==> src/rtl/wb_spi_cmd_master.sv <==
// wb_spi_cmd_master: one request = write CMD_ADDR, poll STAT_ADDR until BUSY clears, optionally read RDAT_ADDR, respond.
// Latency: 6 cycles handshake->RSP_VALID (single-cycle registered-ACK slave, BUSY clear on first poll, no data fetch).
// Backpressure: REQ_READY high only in IDLE (one request in flight); bus waits on ACK_I, bounded when SPI_CMD_TIMEOUT_EN is defined.
module wb_spi_cmd_master #(
    parameter logic [7:0] CMD_ADDR  = 8'h01,
    parameter logic [7:0] STAT_ADDR = 8'h00,
    parameter logic [7:0] RDAT_ADDR = 8'h02,
    parameter int         BUSY_BIT  = 0,
    parameter int         POLL_MAX  = 65535
`ifdef SPI_CMD_TIMEOUT_EN
    ,
    parameter int         ACK_TMO   = 255
`endif
) (
    input  logic        CLK_I,
    input  logic        RST_N_I,
    input  logic        REQ_VALID,
    output logic        REQ_READY,
    input  logic [31:0] REQ_WORD,
    input  logic        REQ_RD,
    output logic        RSP_VALID,
    output logic [31:0] RSP_DATA,
    output logic        RSP_ERR,
    output logic [7:0]  ADR_O,
    output logic [31:0] DAT_O,
    input  logic [31:0] DAT_I,
    output logic        WE_O,
    output logic        STB_O,
    output logic        CYC_O,
    input  logic        ACK_I
);

    typedef enum logic [2:0] {
        S_IDLE,
        S_WR_CMD,
        S_GAP,
        S_POLL,
        S_RD_DAT,
        S_RESP
    } state_t;

    state_t      r_state;
    state_t      r_after;      // where GAP hands over once the bus has idled a cycle
    logic        r_ready;
    logic        r_stb;        // drives both CYC_O and STB_O: one strobe per cycle, classic bus
    logic        r_we;
    logic [7:0]  r_adr;
    logic [31:0] r_dat;
    logic        r_rd;
    logic [31:0] r_capt;       // last word read: status while polling, then RX data if fetched
    logic        r_rsp_vld;
    logic [31:0] r_rsp_data;
    logic [15:0] r_poll_cnt;   // saturating count of completed status polls
`ifdef SPI_CMD_TIMEOUT_EN
    logic        r_err;
    logic [7:0]  r_wdog;       // cycles the current strobe has waited for ACK_I
`endif

    // Whole sequencer: one registered FSM, every bus and response output comes straight from a flop
    always_ff @(posedge CLK_I or negedge RST_N_I) begin
        if (!RST_N_I) begin
            r_state    <= S_IDLE;
            r_after    <= S_IDLE;
            r_ready    <= 1'b0;
            r_stb      <= 1'b0;
            r_we       <= 1'b0;
            r_adr      <= 8'h00;
            r_dat      <= 32'h0;
            r_rd       <= 1'b0;
            r_capt     <= 32'h0;
            r_rsp_vld  <= 1'b0;
            r_rsp_data <= 32'h0;
            r_poll_cnt <= 16'h0;
`ifdef SPI_CMD_TIMEOUT_EN
            r_err      <= 1'b0;
            r_wdog     <= 8'h0;
`endif
        end else begin
            r_rsp_vld <= 1'b0;
            case (r_state)
                S_IDLE: begin
                    r_ready <= 1'b1;
                    if (REQ_VALID && r_ready) begin
                        r_ready    <= 1'b0;
                        r_rd       <= REQ_RD;
                        r_dat      <= REQ_WORD;
                        r_adr      <= CMD_ADDR;
                        r_we       <= 1'b1;
                        r_stb      <= 1'b1;
                        r_poll_cnt <= 16'h0;
                        r_state    <= S_WR_CMD;
`ifdef SPI_CMD_TIMEOUT_EN
                        r_err      <= 1'b0;
                        r_wdog     <= 8'h0;
`endif
                    end
                end
                S_WR_CMD, S_POLL, S_RD_DAT: begin
                    if (ACK_I) begin
                        // cycle ends on this edge; GAP guarantees an idle bus cycle
                        r_stb   <= 1'b0;
                        r_state <= S_GAP;
`ifdef SPI_CMD_TIMEOUT_EN
                        r_wdog  <= 8'h0;
`endif
                        case (r_state)
                            S_WR_CMD: r_after <= S_POLL;
                            S_POLL: begin
                                r_capt <= DAT_I;
                                if (r_poll_cnt != 16'(POLL_MAX))
                                    r_poll_cnt <= r_poll_cnt + 16'd1;
                                if (!DAT_I[BUSY_BIT])
                                    r_after <= r_rd ? S_RD_DAT : S_RESP;
`ifdef SPI_CMD_TIMEOUT_EN
                                else if (r_poll_cnt >= 16'(POLL_MAX - 1)) begin
                                    r_err   <= 1'b1;
                                    r_capt  <= 32'h0;
                                    r_after <= S_RESP;
                                end
`endif
                                else
                                    r_after <= S_POLL;
                            end
                            default: begin
                                r_capt  <= DAT_I;
                                r_after <= S_RESP;
                            end
                        endcase
                    end
`ifdef SPI_CMD_TIMEOUT_EN
                    else if (r_wdog == 8'(ACK_TMO - 1)) begin
                        // slave never answered: abandon the cycle and report straight away
                        r_stb      <= 1'b0;
                        r_err      <= 1'b1;
                        r_capt     <= 32'h0;
                        r_rsp_data <= 32'h0;
                        r_rsp_vld  <= 1'b1;
                        r_state    <= S_RESP;
                    end else begin
                        r_wdog <= r_wdog + 8'd1;
                    end
`endif
                end
                S_GAP: begin
                    if (r_after == S_RESP) begin
                        r_rsp_vld  <= 1'b1;
                        r_rsp_data <= r_capt;
                        r_state    <= S_RESP;
                    end else begin
                        r_stb   <= 1'b1;
                        r_we    <= 1'b0;
                        r_adr   <= (r_after == S_POLL) ? STAT_ADDR : RDAT_ADDR;
                        r_state <= r_after;
                    end
                end
                S_RESP: begin
                    r_ready <= 1'b1;
                    r_state <= S_IDLE;
                end
                default: r_state <= S_IDLE;
            endcase
        end
    end

    assign REQ_READY = r_ready;
    assign RSP_VALID = r_rsp_vld;
    assign RSP_DATA  = r_rsp_data;
    assign ADR_O     = r_adr;
    assign DAT_O     = r_dat;
    assign WE_O      = r_we;
    assign STB_O     = r_stb;
    assign CYC_O     = r_stb;
`ifdef SPI_CMD_TIMEOUT_EN
    assign RSP_ERR   = r_err;
`else
    assign RSP_ERR   = 1'b0;
`endif

endmodule

==> config.mk <==
export PLATFORM = ihp-sg13g2
export DESIGN_NAME = wb_spi_cmd_master
export DESIGN_NICKNAME = d
export VERILOG_FILES = /design/src/rtl/wb_spi_cmd_master.sv
export SDC_FILE = /design/constraint.sdc
export NUM_CORES = 1
export LEC_CHECK = 0
export BUFFER_PORTS_ARGS = -buffer_cell sg13g2_buf_2
export CAP_MARGIN = 20
export CORE_ASPECT_RATIO = 1.5
export CORE_MARGIN = 18
export CORE_UTILIZATION = 25
export CTS_CLUSTER_DIAMETER = 200
export DETAILED_ROUTE_END_ITERATION = 16
export GPL_ROUTABILITY_DRIVEN = 0
export SLEW_MARGIN = 40
export SYNTH_ARGS = -nofsm -noshare
export SYNTH_HDL_FRONTEND = slang
export SYNTH_SLANG_ARGS = --single-unit
==> constraint.sdc <==
create_clock -name CLK_I -period 2.7 [get_ports CLK_I]
set_input_delay 0.675 -clock CLK_I [delete_from_list [all_inputs] [get_ports CLK_I]]
set_output_delay 0.675 -clock CLK_I [all_outputs]
set_load 0.02 [all_outputs]
==> impl_metrics.py, run 1 <==
metrics = {
    "clocking": {
        "clk_transition_reported_paths_ns": 0.03,
        "cts_resized": 0,
        "cts_root_buffer": "sg13g2_buf_8",
        "tritoncts_clock_tree": "built",
        "clk-insertion-delay-late_ns": 0.29,
        "cts.repair_timing.setup_buffer_count": 0,
        "clockBufferDepth": 2,
        "cts_num_sinks": 108,
        "htreeDepth": 4,
        "cts_hold_buffers": 0,
        "cts_inserted_buffers": 17,
    },
    "timing": {
        "tightest_slew_ns": 0.334,
        "worst_hold_slack_ns": 0.307,
        "fanout_violations": 1,
        "worst_slack_ns": 1.04,
        "grt_setup_unrepaired": "false",
        "min_period_over_period": 0.614,
        "maxClockFrequency_mhz": 603,
        "hold_viol_final": 0,
        "slew-limit-headroom": 0.867,
        "fin_tns_setup_ns": 0,
        "worst_clock_skew_ns": 0.00776,
        "layout_min_cycle_time_ns": 1.66,
        "finalSetupViolations": 0,
        "drv_slew": 0,
    },
    "setup_path": {
        "path_class": "reg -> reg",
        "crit_path_max_fanout": 8,
        "r2r.worst_path.cells": 7,
        "crit_path_frequent_cell": "sg13g2_buf_2",
        "start_kind": "register",
        "setup.worst_path.end_class": "register",
        "worstPathArrival_ns": 1.84,
        "cp_cell_sequence": "buf_1 > nor2b_2 > nand2_1 > o21ai_1 > buf_2 > buf_2 > mux2_1",
        "critical-path-slowest-cell": "sg13g2_o21ai_1",
        "cp_slowest_stage_delay_ns": 0.30,
        "worst_ep_required_time_ns": 2.88,
    },
    "status": {
        "violations": "max-fanout violations",
        "run_status": "finished with violations",
    },
    "floorplan": {
        "tap-cell-count": 0,
        "dieArea_um2": 46100,
        "die-height_um": 254,
        "initial_core_util": 0.254,
        "io_pins": 147,
        "placementRows": 57,
        "floorplan.core_area_um2": 31200,
        "horizontal_die_dimension_um": 181,
    },
    "pwr": {
        "power.internal_uw": 4990,
        "power.leakage_uw": 1.40,
        "power.clock.fraction": 0.209,
        "switching_share_of_total_power": 0.231,
        "vdd_drop_max_v": 0.00502,
        "share_seq_of_total_power": 0.541,
        "pwr-share-comb": 0.250,
        "switching_power_uw": 1500,
        "cellPowerDensity_nw_per_um2": 653,
    },
    "global_route": {
        "first_global_vias": 3018,
        "grt_pass1_wl_um": 23600,
        "overflow": 0,
        "antenna_found_initial": 0,
        "grt_start_max_net_pins": 17,
        "groute.usage.overall": 0.0469,
    },
    "drt": {
        "detailroute.via_count": 2670,
        "post-route-drc-count": 0,
        "drt_first_pass_iters": 4,
        "drt-initial-drc-count": 122,
        "post_drt_via_cell_ratio": 5.73,
        "drt.antenna.violating_nets": 0,
        "route.final.wire_length_um": 15800,
        "wl_per_cell_um": 33.9,
    },
    "synth": {
        "yosys.area.top_type_share": 0.667,
        "synth.area.top_cells": "sg13g2_dfrbpq_1 67%, sg13g2_mux2_1 22%, sg13g2_buf_8 2.1%, sg13g2_o21ai_1 1.0%, sg13g2_buf_1 0.92%",
        "yosys.area.top_type": "sg13g2_dfrbpq_1",
        "synth.distinct_cells": 27,
        "synth_sequential_area_ratio": 0.667,
        "post_synth_inst_count": 286,
        "synthesis.area_per_instance_um2": 27.7,
        "synthFlopType": "sg13g2_dfrbpq_1",
        "syn-cell-area_um2": 7930,
        "synthesis.yosys.warnings": 1,
        "synth_seq_cells": 108,
        "library_cell_with_the_highest_instance_count_after_synthesis": "sg13g2_dfrbpq_1",
        "synth.top_cells.by_count": "108 x sg13g2_dfrbpq_1, 94 x sg13g2_mux2_1, 10 x sg13g2_buf_1, 9 x sg13g2_o21ai_1, 7 x sg13g2_buf_8",
    },
    "place": {
        "dp.cells": 445,
        "post-place-ws_ns": 0.795,
        "port_buffers": 139,
        "hpwlAfterDp_um": 12700,
    },
    "final_layout": {
        "instances_no_fill": 466,
        "area_growth_syn_to_layout_pct": 25.3,
        "layout.core_utilization": 0.318,
        "antennaDiodeCount": 0,
        "layout-drive-gt1-share": 0.356,
        "fillCellCount": 1991,
        "final_net_count": 533,
    },
    "run": {
        "cap_violations": 0,
    },
    "hold_path": {
        "holdPathStages": 2,
        "hold_class": "reg -> reg",
    },
}
-- worst max-delay path, delay by kind of cell (launching register included) --
family                 cells  cell delay [ns]
buffers and inverters      3             0.56
and+or+nand+nor            2             0.30
muxes                      1             0.19
AOI/OAI and AO/OA          1             0.30
DFF                        1             0.19
-- final cells by class --
class / count / area [um2] / share of cell area
tie cells: 7 / 50.8 / 0.00511
multi-input cells: 149 / 2260 / 0.227
inverters: 4 / 21.8 / 0.00219
clock inverters: 4 / 21.8 / 0.00219
clock buffers: 17 / 749 / 0.0754
flip-flops and latches: 108 / 5290 / 0.533
repair buffers: 177 / 1540 / 0.155
-- flip-flops by register name (all words and copies together) (netlist names) --
signal / count
r_capt: 32
ADR_O: 2
DAT_O: 32
RSP_VALID: 1
RSP_DATA: 32
r_after: 3
r_state: 3
r_rd: 1
CYC_O: 1
REQ_READY: 1
-- power by group through the flow --
stage | Combinational (uW) | Clock [uW] | Sequential [uW]
floorplan | 882 | 0 | 3730
global placement | 1620 | 0 | 3520
detailed placement | 1650 | 0 | 3540
CTS | 1660 | 1390 | 3530
global route | 1760 | 1440 | 3580
finish | 1620 | 1360 | 3510
-- metal layers --
| metal | part of all wire | global-route usage | vias up | wire length, um |
|---|---|---|---|---|
| Metal1 | - | - | 1432 | - |
| Metal2 | 0.57 | 0.126 | 1205 | 9030 |
| Metal3 | 0.42 | 0.0674 | 33 | 6570 |
| Metal4 | 0.014 | 0.000873 | 0 | 218 |
| Metal5 | 0 | 0 | - | 0 |
-- stage by stage --
stage,total power [uW],area [um2]
2_1_floorplan,4620,7970
3_3_place_gp,5140,9160
3_5_place_dp,5190,9160
4_1_cts,6580,9930
5_1_grt,6780,9930
6_report,6490,9930
-- worst paths after layout --
path	end	from	slack (ns)
max reg2reg	r_capt[13]$_DFFE_PN0P_	r_state[2]$_DFFE_PN0P_	1.04
min in group asynchronous	RSP_DATA[13]$_DFFE_PN0P_	RST_N_I	0.63
min	ADR_O[1]$_DFFE_PN0P_	ADR_O[1]$_DFFE_PN0P_	0.31
max in group asynchronous	r_capt[19]$_DFFE_PN0P_	RST_N_I	1.41
min reg2reg	ADR_O[1]$_DFFE_PN0P_	ADR_O[1]$_DFFE_PN0P_	0.31
max	r_capt[13]$_DFFE_PN0P_	r_state[2]$_DFFE_PN0P_	1.04
-- cell families after synthesis --
kind of cell | Yosys count | share of synthesized area
simple gates | 30 | 0.0334
mux | 97 | 0.223
compound gates | 21 | 0.0265
buf+inv | 28 | 0.0474
flops | 108 | 0.667
other cells | 1 | 0.000915
xor+xnor | 1 | 0.00183
-- placed cells by master (no fill, tap or decap), drive strengths merged --
master    n
buf     194
dfrbpq  108
mux2     97
o21ai     9
inv       8
tielo     7
nand2     6
a21oi     6
nor2      5
and2      4
nand2b    4
a22oi     3
nor3      3
nor2b     3
or2       3
nand3     2
a221oi    2
xor2      1
a21o      1
(Power assumes the default switching activity.)
==> run 2, diff against run 1 <==
==> constraint.sdc (replaced) <==
create_clock -name CLK_I -period 1.5 [get_ports CLK_I]
set_input_delay 0.375 -clock CLK_I [delete_from_list [all_inputs] [get_ports CLK_I]]
set_output_delay 0.375 -clock CLK_I [all_outputs]
set_load 0.02 [all_outputs]
==> run 2 against run 1 <==
  * The run still ends with max-fanout violations unresolved
  * Worst setup slack got worse by 0.83 ns
  * Sequential power rose by 80%
  * Routed wire length fell by 0.15%
  * Highest routed layer unchanged
==> impl_metrics.py, run 2 (synthesis gave the netlist of run 1 again) <==
metrics = {
    "drt": {
        "route.final.wire_length_um": 15800,
        "post-route-drc-count": 0,
        "drt_first_pass_iters": 4,
        "drt.antenna.violating_nets": 0,
        "drt-initial-drc-count": 109,
        "post_drt_via_cell_ratio": 5.81,
        "detailroute.via_count": 2729,
        "wl_per_cell_um": 33.6,
    },
    "place": {
        "placedInstanceArea_um2": 9240,
        "port_buffers": 139,
        "hpwlAfterDp_um": 12900,
        "post-place-ws_ns": 0.149,
        "dp.cells": 449,
    },
    "clocking": {
        "cts_resized": 0,
        "cts.repair_timing.setup_buffer_count": 0,
        "clk_transition_reported_paths_ns": 0.03,
        "clk-insertion-delay-late_ns": 0.30,
        "cts_inserted_buffers": 17,
        "htreeDepth": 4,
        "clockBufferDepth": 2,
        "cts_hold_buffers": 0,
        "cts_num_sinks": 108,
        "cts_root_buffer": "sg13g2_buf_8",
        "tritoncts_clock_tree": "built",
    },
    "timing": {
        "hold_viol_final": 0,
        "slew-limit-headroom": 0.906,
        "worst_clock_skew_ns": 0.00785,
        "maxClockFrequency_mhz": 777,
        "drv_slew": 0,
        "tightest_slew_ns": 0.236,
        "fin_tns_setup_ns": 0,
        "min_period_over_period": 0.858,
        "worst_slack_ns": 0.213,
        "fanout_violations": 1,
        "layout_min_cycle_time_ns": 1.29,
        "grt_setup_unrepaired": "false",
        "finalSetupViolations": 0,
    },
    "setup_path": {
        "crit_path_frequent_cell": "sg13g2_buf_2",
        "cp_cell_sequence": "buf_1 > or2_2 > nor3_2 > buf_2 > buf_2 > mux2_2",
        "worst-r2r-setup-slack_ns": 0.21,
        "critical-path-slowest-cell": "sg13g2_dfrbpq_1",
        "crit-reg2reg-launch": "r_state[2]$_DFFE_PN0P_",
        "r2r.worst_path.cells": 6,
        "cp_slowest_stage_delay_ns": 0.20,
        "crit_path_max_fanout": 8,
        "r2r-end": "DAT_O[1]$_DFFE_PN0P_",
        "worst_ep_required_time_ns": 1.68,
        "start_kind": "register",
        "critPathBufInv": 3,
        "worst_path_dominant_cell_family": "buffers and inverters",
        "path_class": "reg -> reg",
        "setup.worst_path.end_class": "register",
        "worstPathArrival_ns": 1.47,
    },
    "floorplan": {
        "tap-cell-count": 0,
        "placementRows": 57,
        "horizontal_die_dimension_um": 181,
        "dieArea_um2": 46100,
        "initial_core_util": 0.254,
        "floorplan.core_area_um2": 31200,
        "io_pins": 147,
        "die-height_um": 254,
    },
    "final_layout": {
        "area_growth_syn_to_layout_pct": 26.3,
        "layout-drive-gt1-share": 0.381,
        "final_net_count": 537,
        "instances_no_fill": 470,
        "final_cell_mix": "153 x sg13g2_buf_2, 108 x sg13g2_dfrbpq_1, 94 x sg13g2_mux2_1",
        "antennaDiodeCount": 0,
        "fillCellCount": 1975,
        "area.sequential_um2": 5290,
        "multi_input_area_um2": 2260,
        "stdcell_area_um2": 10000,
        "final_common_cell": "sg13g2_buf_2",
    },
    "global_route": {
        "overflow": 0,
        "antenna_found_initial": 0,
        "grt_start_max_net_pins": 17,
        "groute.layer.metal3.usage": 0.0675,
        "first_global_vias": 3039,
        "use_metal2": 0.127,
        "grt.metal4_usage": 0,
        "gr-max-usage-layer": "Metal2",
        "grt_pass1_wl_um": 23700,
        "groute.usage.overall": 0.0470,
    },
    "pwr": {
        "power.leakage_uw": 1.40,
        "cellPowerDensity_nw_per_um2": 1170,
        "vdd_drop_max_v": 0.0146,
    },
    "hold_path": {
        "min_from": "REQ_WORD[13]",
        "holdPathStages": 2,
        "hold_class": "in -> reg",
        "worstHoldEndpoint": "DAT_O[13]$_DFFE_PN0P_",
    },
    "status": {
        "run_status": "finished with violations",
        "violations": "max-fanout violations",
    },
    "run": {
        "cap_violations": 0,
    },
}
run 2: changes by cell type in the layout (fill, tap and decap cells not counted):
cell / previous run / this run
sg13g2_buf_1: 34 / 25
sg13g2_buf_8: 1 / 2
sg13g2_buf_2: 143 / 153
sg13g2_buf_4: 0 / 2
run 2: stage by stage:
step / power (uW) / hold slack (ns) / util
CTS: 11900 / 0.239 / 0.321
finish: 11700 / 0.267 / 0.321
detailed placement: 9400 / 0.293 / 0.296
global placement: 9320 / 0.292 / 0.296
floorplan: 8310 / 0.299 / -
global route: 12200 / 0.229 / 0.321
run 2: worst max path at each step:
stage	start	end	slack (ns)	depth (start not counted)
final	r_state[2]$_DFFE_PN0P_	DAT_O[1]$_DFFE_PN0P_	0.21	6
after global routing	r_state[1]$_DFFE_PN0P_	RSP_DATA[1]$_DFFE_PN0P_	0.10	6
after CTS	r_state[2]$_DFFE_PN0P_	DAT_O[2]$_DFFE_PN0P_	0.21	6
after detailed placement	ACK_I	r_capt[26]$_DFFE_PN0P_	0.15	6
after global placement	ACK_I	r_capt[24]$_DFFE_PN0P_	0.18	6
after floorplan	ACK_I	r_capt[0]$_DFFE_PN0P_	0.29	6
run 2: power by group:
group,total [uW],switching (uW),internal [uW]
clock,2420,820,1600
sequential,6330,497,5830
combinational,2970,1400,1580
total,11700,2710,9010
run 2: layer usage:
metal   up-vias  routed length [um]
Metal1     1437                   -
Metal5        -                   0
Metal4        0                 205
Metal2     1243                9060
Metal3       49                6530
run 2: cell type report:
class                      instances  area share
sequential                       108       0.528
multi-input combinational        149       0.225
timing repair buffer             181       0.162
clock buffer                      17      0.0748
tie                                7     0.00507
clock inverter                     4     0.00217
inverter                           4     0.00217
==> run 3, diff against run 2 <==
--- a/config.mk
+++ b/config.mk
@@ -13,6 +13,7 @@
 export CTS_CLUSTER_DIAMETER = 200
 export DETAILED_ROUTE_END_ITERATION = 16
 export GPL_ROUTABILITY_DRIVEN = 0
+export HOLD_SLACK_MARGIN = 0.12
 export SLEW_MARGIN = 40
 export SYNTH_ARGS = -nofsm -noshare
 export SYNTH_HDL_FRONTEND = slang
==> constraint.sdc (replaced) <==
create_clock -name CLK_I -period 1.28 [get_ports CLK_I]
set_input_delay 0.32 -clock CLK_I [delete_from_list [all_inputs] [get_ports CLK_I]]
set_output_delay 0.32 -clock CLK_I [all_outputs]
set_load 0.02 [all_outputs]
==> run 3 against run 2 <==
  * The run still ends with max-fanout violations unresolved
  * Register-to-register slack worse by 0.16 ns
  * Critical path depth is 1 higher
  * Clock skew is 0.023 ns higher
  * Sequential share of layout area is 1.2 points lower
  * Critical path type unchanged
  * Largest cell class unchanged
==> impl_metrics.py, run 3 (synthesis gave the netlist of run 1 again) <==
metrics = {
    "status": {
        "run_status": "finished with violations",
        "violations": "max-fanout violations",
    },
    "clocking": {
        "cts_inserted_buffers": 17,
        "clk_transition_reported_paths_ns": 0.03,
        "clk-insertion-delay-late_ns": 0.31,
        "tritoncts_clock_tree": "built",
        "cts_num_sinks": 108,
        "cts_root_buffer": "sg13g2_buf_8",
        "htreeDepth": 4,
        "clockBufferDepth": 2,
        "cts_resized": 0,
    },
    "drt": {
        "post_drt_via_cell_ratio": 5.75,
        "drt.antenna.violating_nets": 0,
        "route.final.wire_length_um": 16000,
        "drt-initial-drc-count": 83,
        "wl_per_cell_um": 33.5,
        "post-route-drc-count": 0,
        "wl_metal2_um": 9290,
        "metal4_length_um": 111,
        "detailroute.via_count": 2750,
        "drt_first_pass_iters": 4,
        "wl_metal3_um": 6630,
    },
    "floorplan": {
        "io_pins": 147,
        "die-height_um": 254,
        "tap-cell-count": 0,
        "initial_core_util": 0.254,
        "horizontal_die_dimension_um": 181,
        "floorplan.core_area_um2": 31200,
        "dieArea_um2": 46100,
        "placementRows": 57,
    },
    "pwr": {
        "power.leakage_uw": 1.39,
        "vdd_drop_max_v": 0.00828,
        "cellPowerDensity_nw_per_um2": 1350,
    },
    "timing": {
        "fanout_violations": 1,
        "finalSetupViolations": 0,
        "maxClockFrequency_mhz": 816,
        "hold_viol_final": 0,
        "worst_hold_slack_ns": 0.198,
        "slew-limit-headroom": 0.910,
        "drv_slew": 0,
        "worst_slack_ns": 0.0542,
        "min_period_over_period": 0.958,
        "worst_clock_skew_ns": 0.0313,
        "layout_min_cycle_time_ns": 1.23,
        "fin_tns_setup_ns": 0,
        "tightest_slew_ns": 0.226,
        "grt_setup_unrepaired": "false",
    },
    "place": {
        "port_buffers": 139,
        "hpwlAfterDp_um": 12800,
        "post-place-ws_ns": 0.0379,
        "placedInstanceArea_um2": 9360,
    },
    "final_layout": {
        "final_common_cell": "sg13g2_buf_2",
        "fillCellCount": 1963,
        "layout-drive-gt1-share": 0.393,
        "final_net_count": 545,
        "area_growth_syn_to_layout_pct": 29.2,
        "layout.core_utilization": 0.328,
        "antennaDiodeCount": 0,
        "stdcell_area_um2": 10200,
        "final_cell_mix": "152 x sg13g2_buf_2, 108 x sg13g2_dfrbpq_1, 94 x sg13g2_mux2_1",
    },
    "setup_path": {
        "worstPathArrival_ns": 1.40,
        "worst_ep_required_time_ns": 1.46,
        "setup.worst_path.end_class": "register",
        "start_kind": "register",
        "crit_path_max_fanout": 8,
        "path_class": "reg -> reg",
    },
    "global_route": {
        "overflow": 0,
        "first_global_vias": 3103,
        "grt_start_max_net_pins": 17,
        "grt_pass1_wl_um": 24000,
        "groute.usage.overall": 0.0474,
        "antenna_found_initial": 0,
    },
    "hold_path": {
        "hold_class": "in -> reg",
    },
    "run": {
        "cap_violations": 0,
    },
}
## run 3: power by group
part	switching (uW)	internal, uW	total [uW]
Combinational	1640	1930	3570
Clock	970	1880	2850
Sequential	603	6840	7440
## run 3: through the flow
step                      cells  power, uW
after detailed placement    450      11100
after CTS                   471      14000
after global placement      450      11000
final                       478      13900
after floorplan             292       9730
after global routing        478      14500
## run 3: path summary, 6_finish.rpt
path / from / to / slack (ns) / cells after the start
setup / recovery: r_state[2]$_DFFE_PN0P_ / DAT_O[0]$_DFFE_PN0P_ / 0.05 / 7
hold reg to reg: r_capt[31]$_DFFE_PN0P_ / RSP_DATA[31]$_DFFE_PN0P_ / 0.30 / 1
max in group asynchronous: RST_N_I / r_capt[2]$_DFFE_PN0P_ / 0.59 / 3
min in group asynchronous: RST_N_I / RSP_DATA[23]$_DFFE_PN0P_ / 0.36 / 2
hold / removal: DAT_I[22] / r_capt[22]$_DFFE_PN0P_ / 0.20 / 2
setup reg to reg: r_state[2]$_DFFE_PN0P_ / DAT_O[0]$_DFFE_PN0P_ / 0.05 / 7
## run 3: worst max-delay path, stage by stage (launching register included)
cell	delay, ns
sg13g2_dfrbpq_1	0.21
sg13g2_buf_1	0.10
sg13g2_or2_2	0.16
sg13g2_nor3_2	0.12
sg13g2_buf_2	0.12
sg13g2_buf_8	0.08
sg13g2_buf_2	0.14
sg13g2_mux2_2	0.20
## run 3: area by class of cell
cell class | instances | area, um2 | area share
Sequential cell | 108 | 5290 | 0.517
Clock buffer | 17 | 749 | 0.0732
Inverter | 4 | 21.8 | 0.00213
Multi-Input combinational cell | 149 | 2260 | 0.220
Clock inverter | 4 | 21.8 | 0.00213
Tie cell | 7 | 50.8 | 0.00496
Timing Repair Buffer | 189 | 1850 | 0.181
## run 3: layer usage
layer / vias up / share of wire / track usage
Metal5: - / 0 / 0
Metal4: 0 / 0.0069 / 0
Metal3: 29 / 0.41 / 0.0687
Metal2: 1267 / 0.58 / 0.128
Metal1: 1454 / - / -
## run 3: repair_timing
item / in CTS / in global routing
setup buffers: 0 / 1
hold buffers: 0 / 6
endpoints found under the setup margin: 0 / 3
hold endpoints to repair: 0 / 6
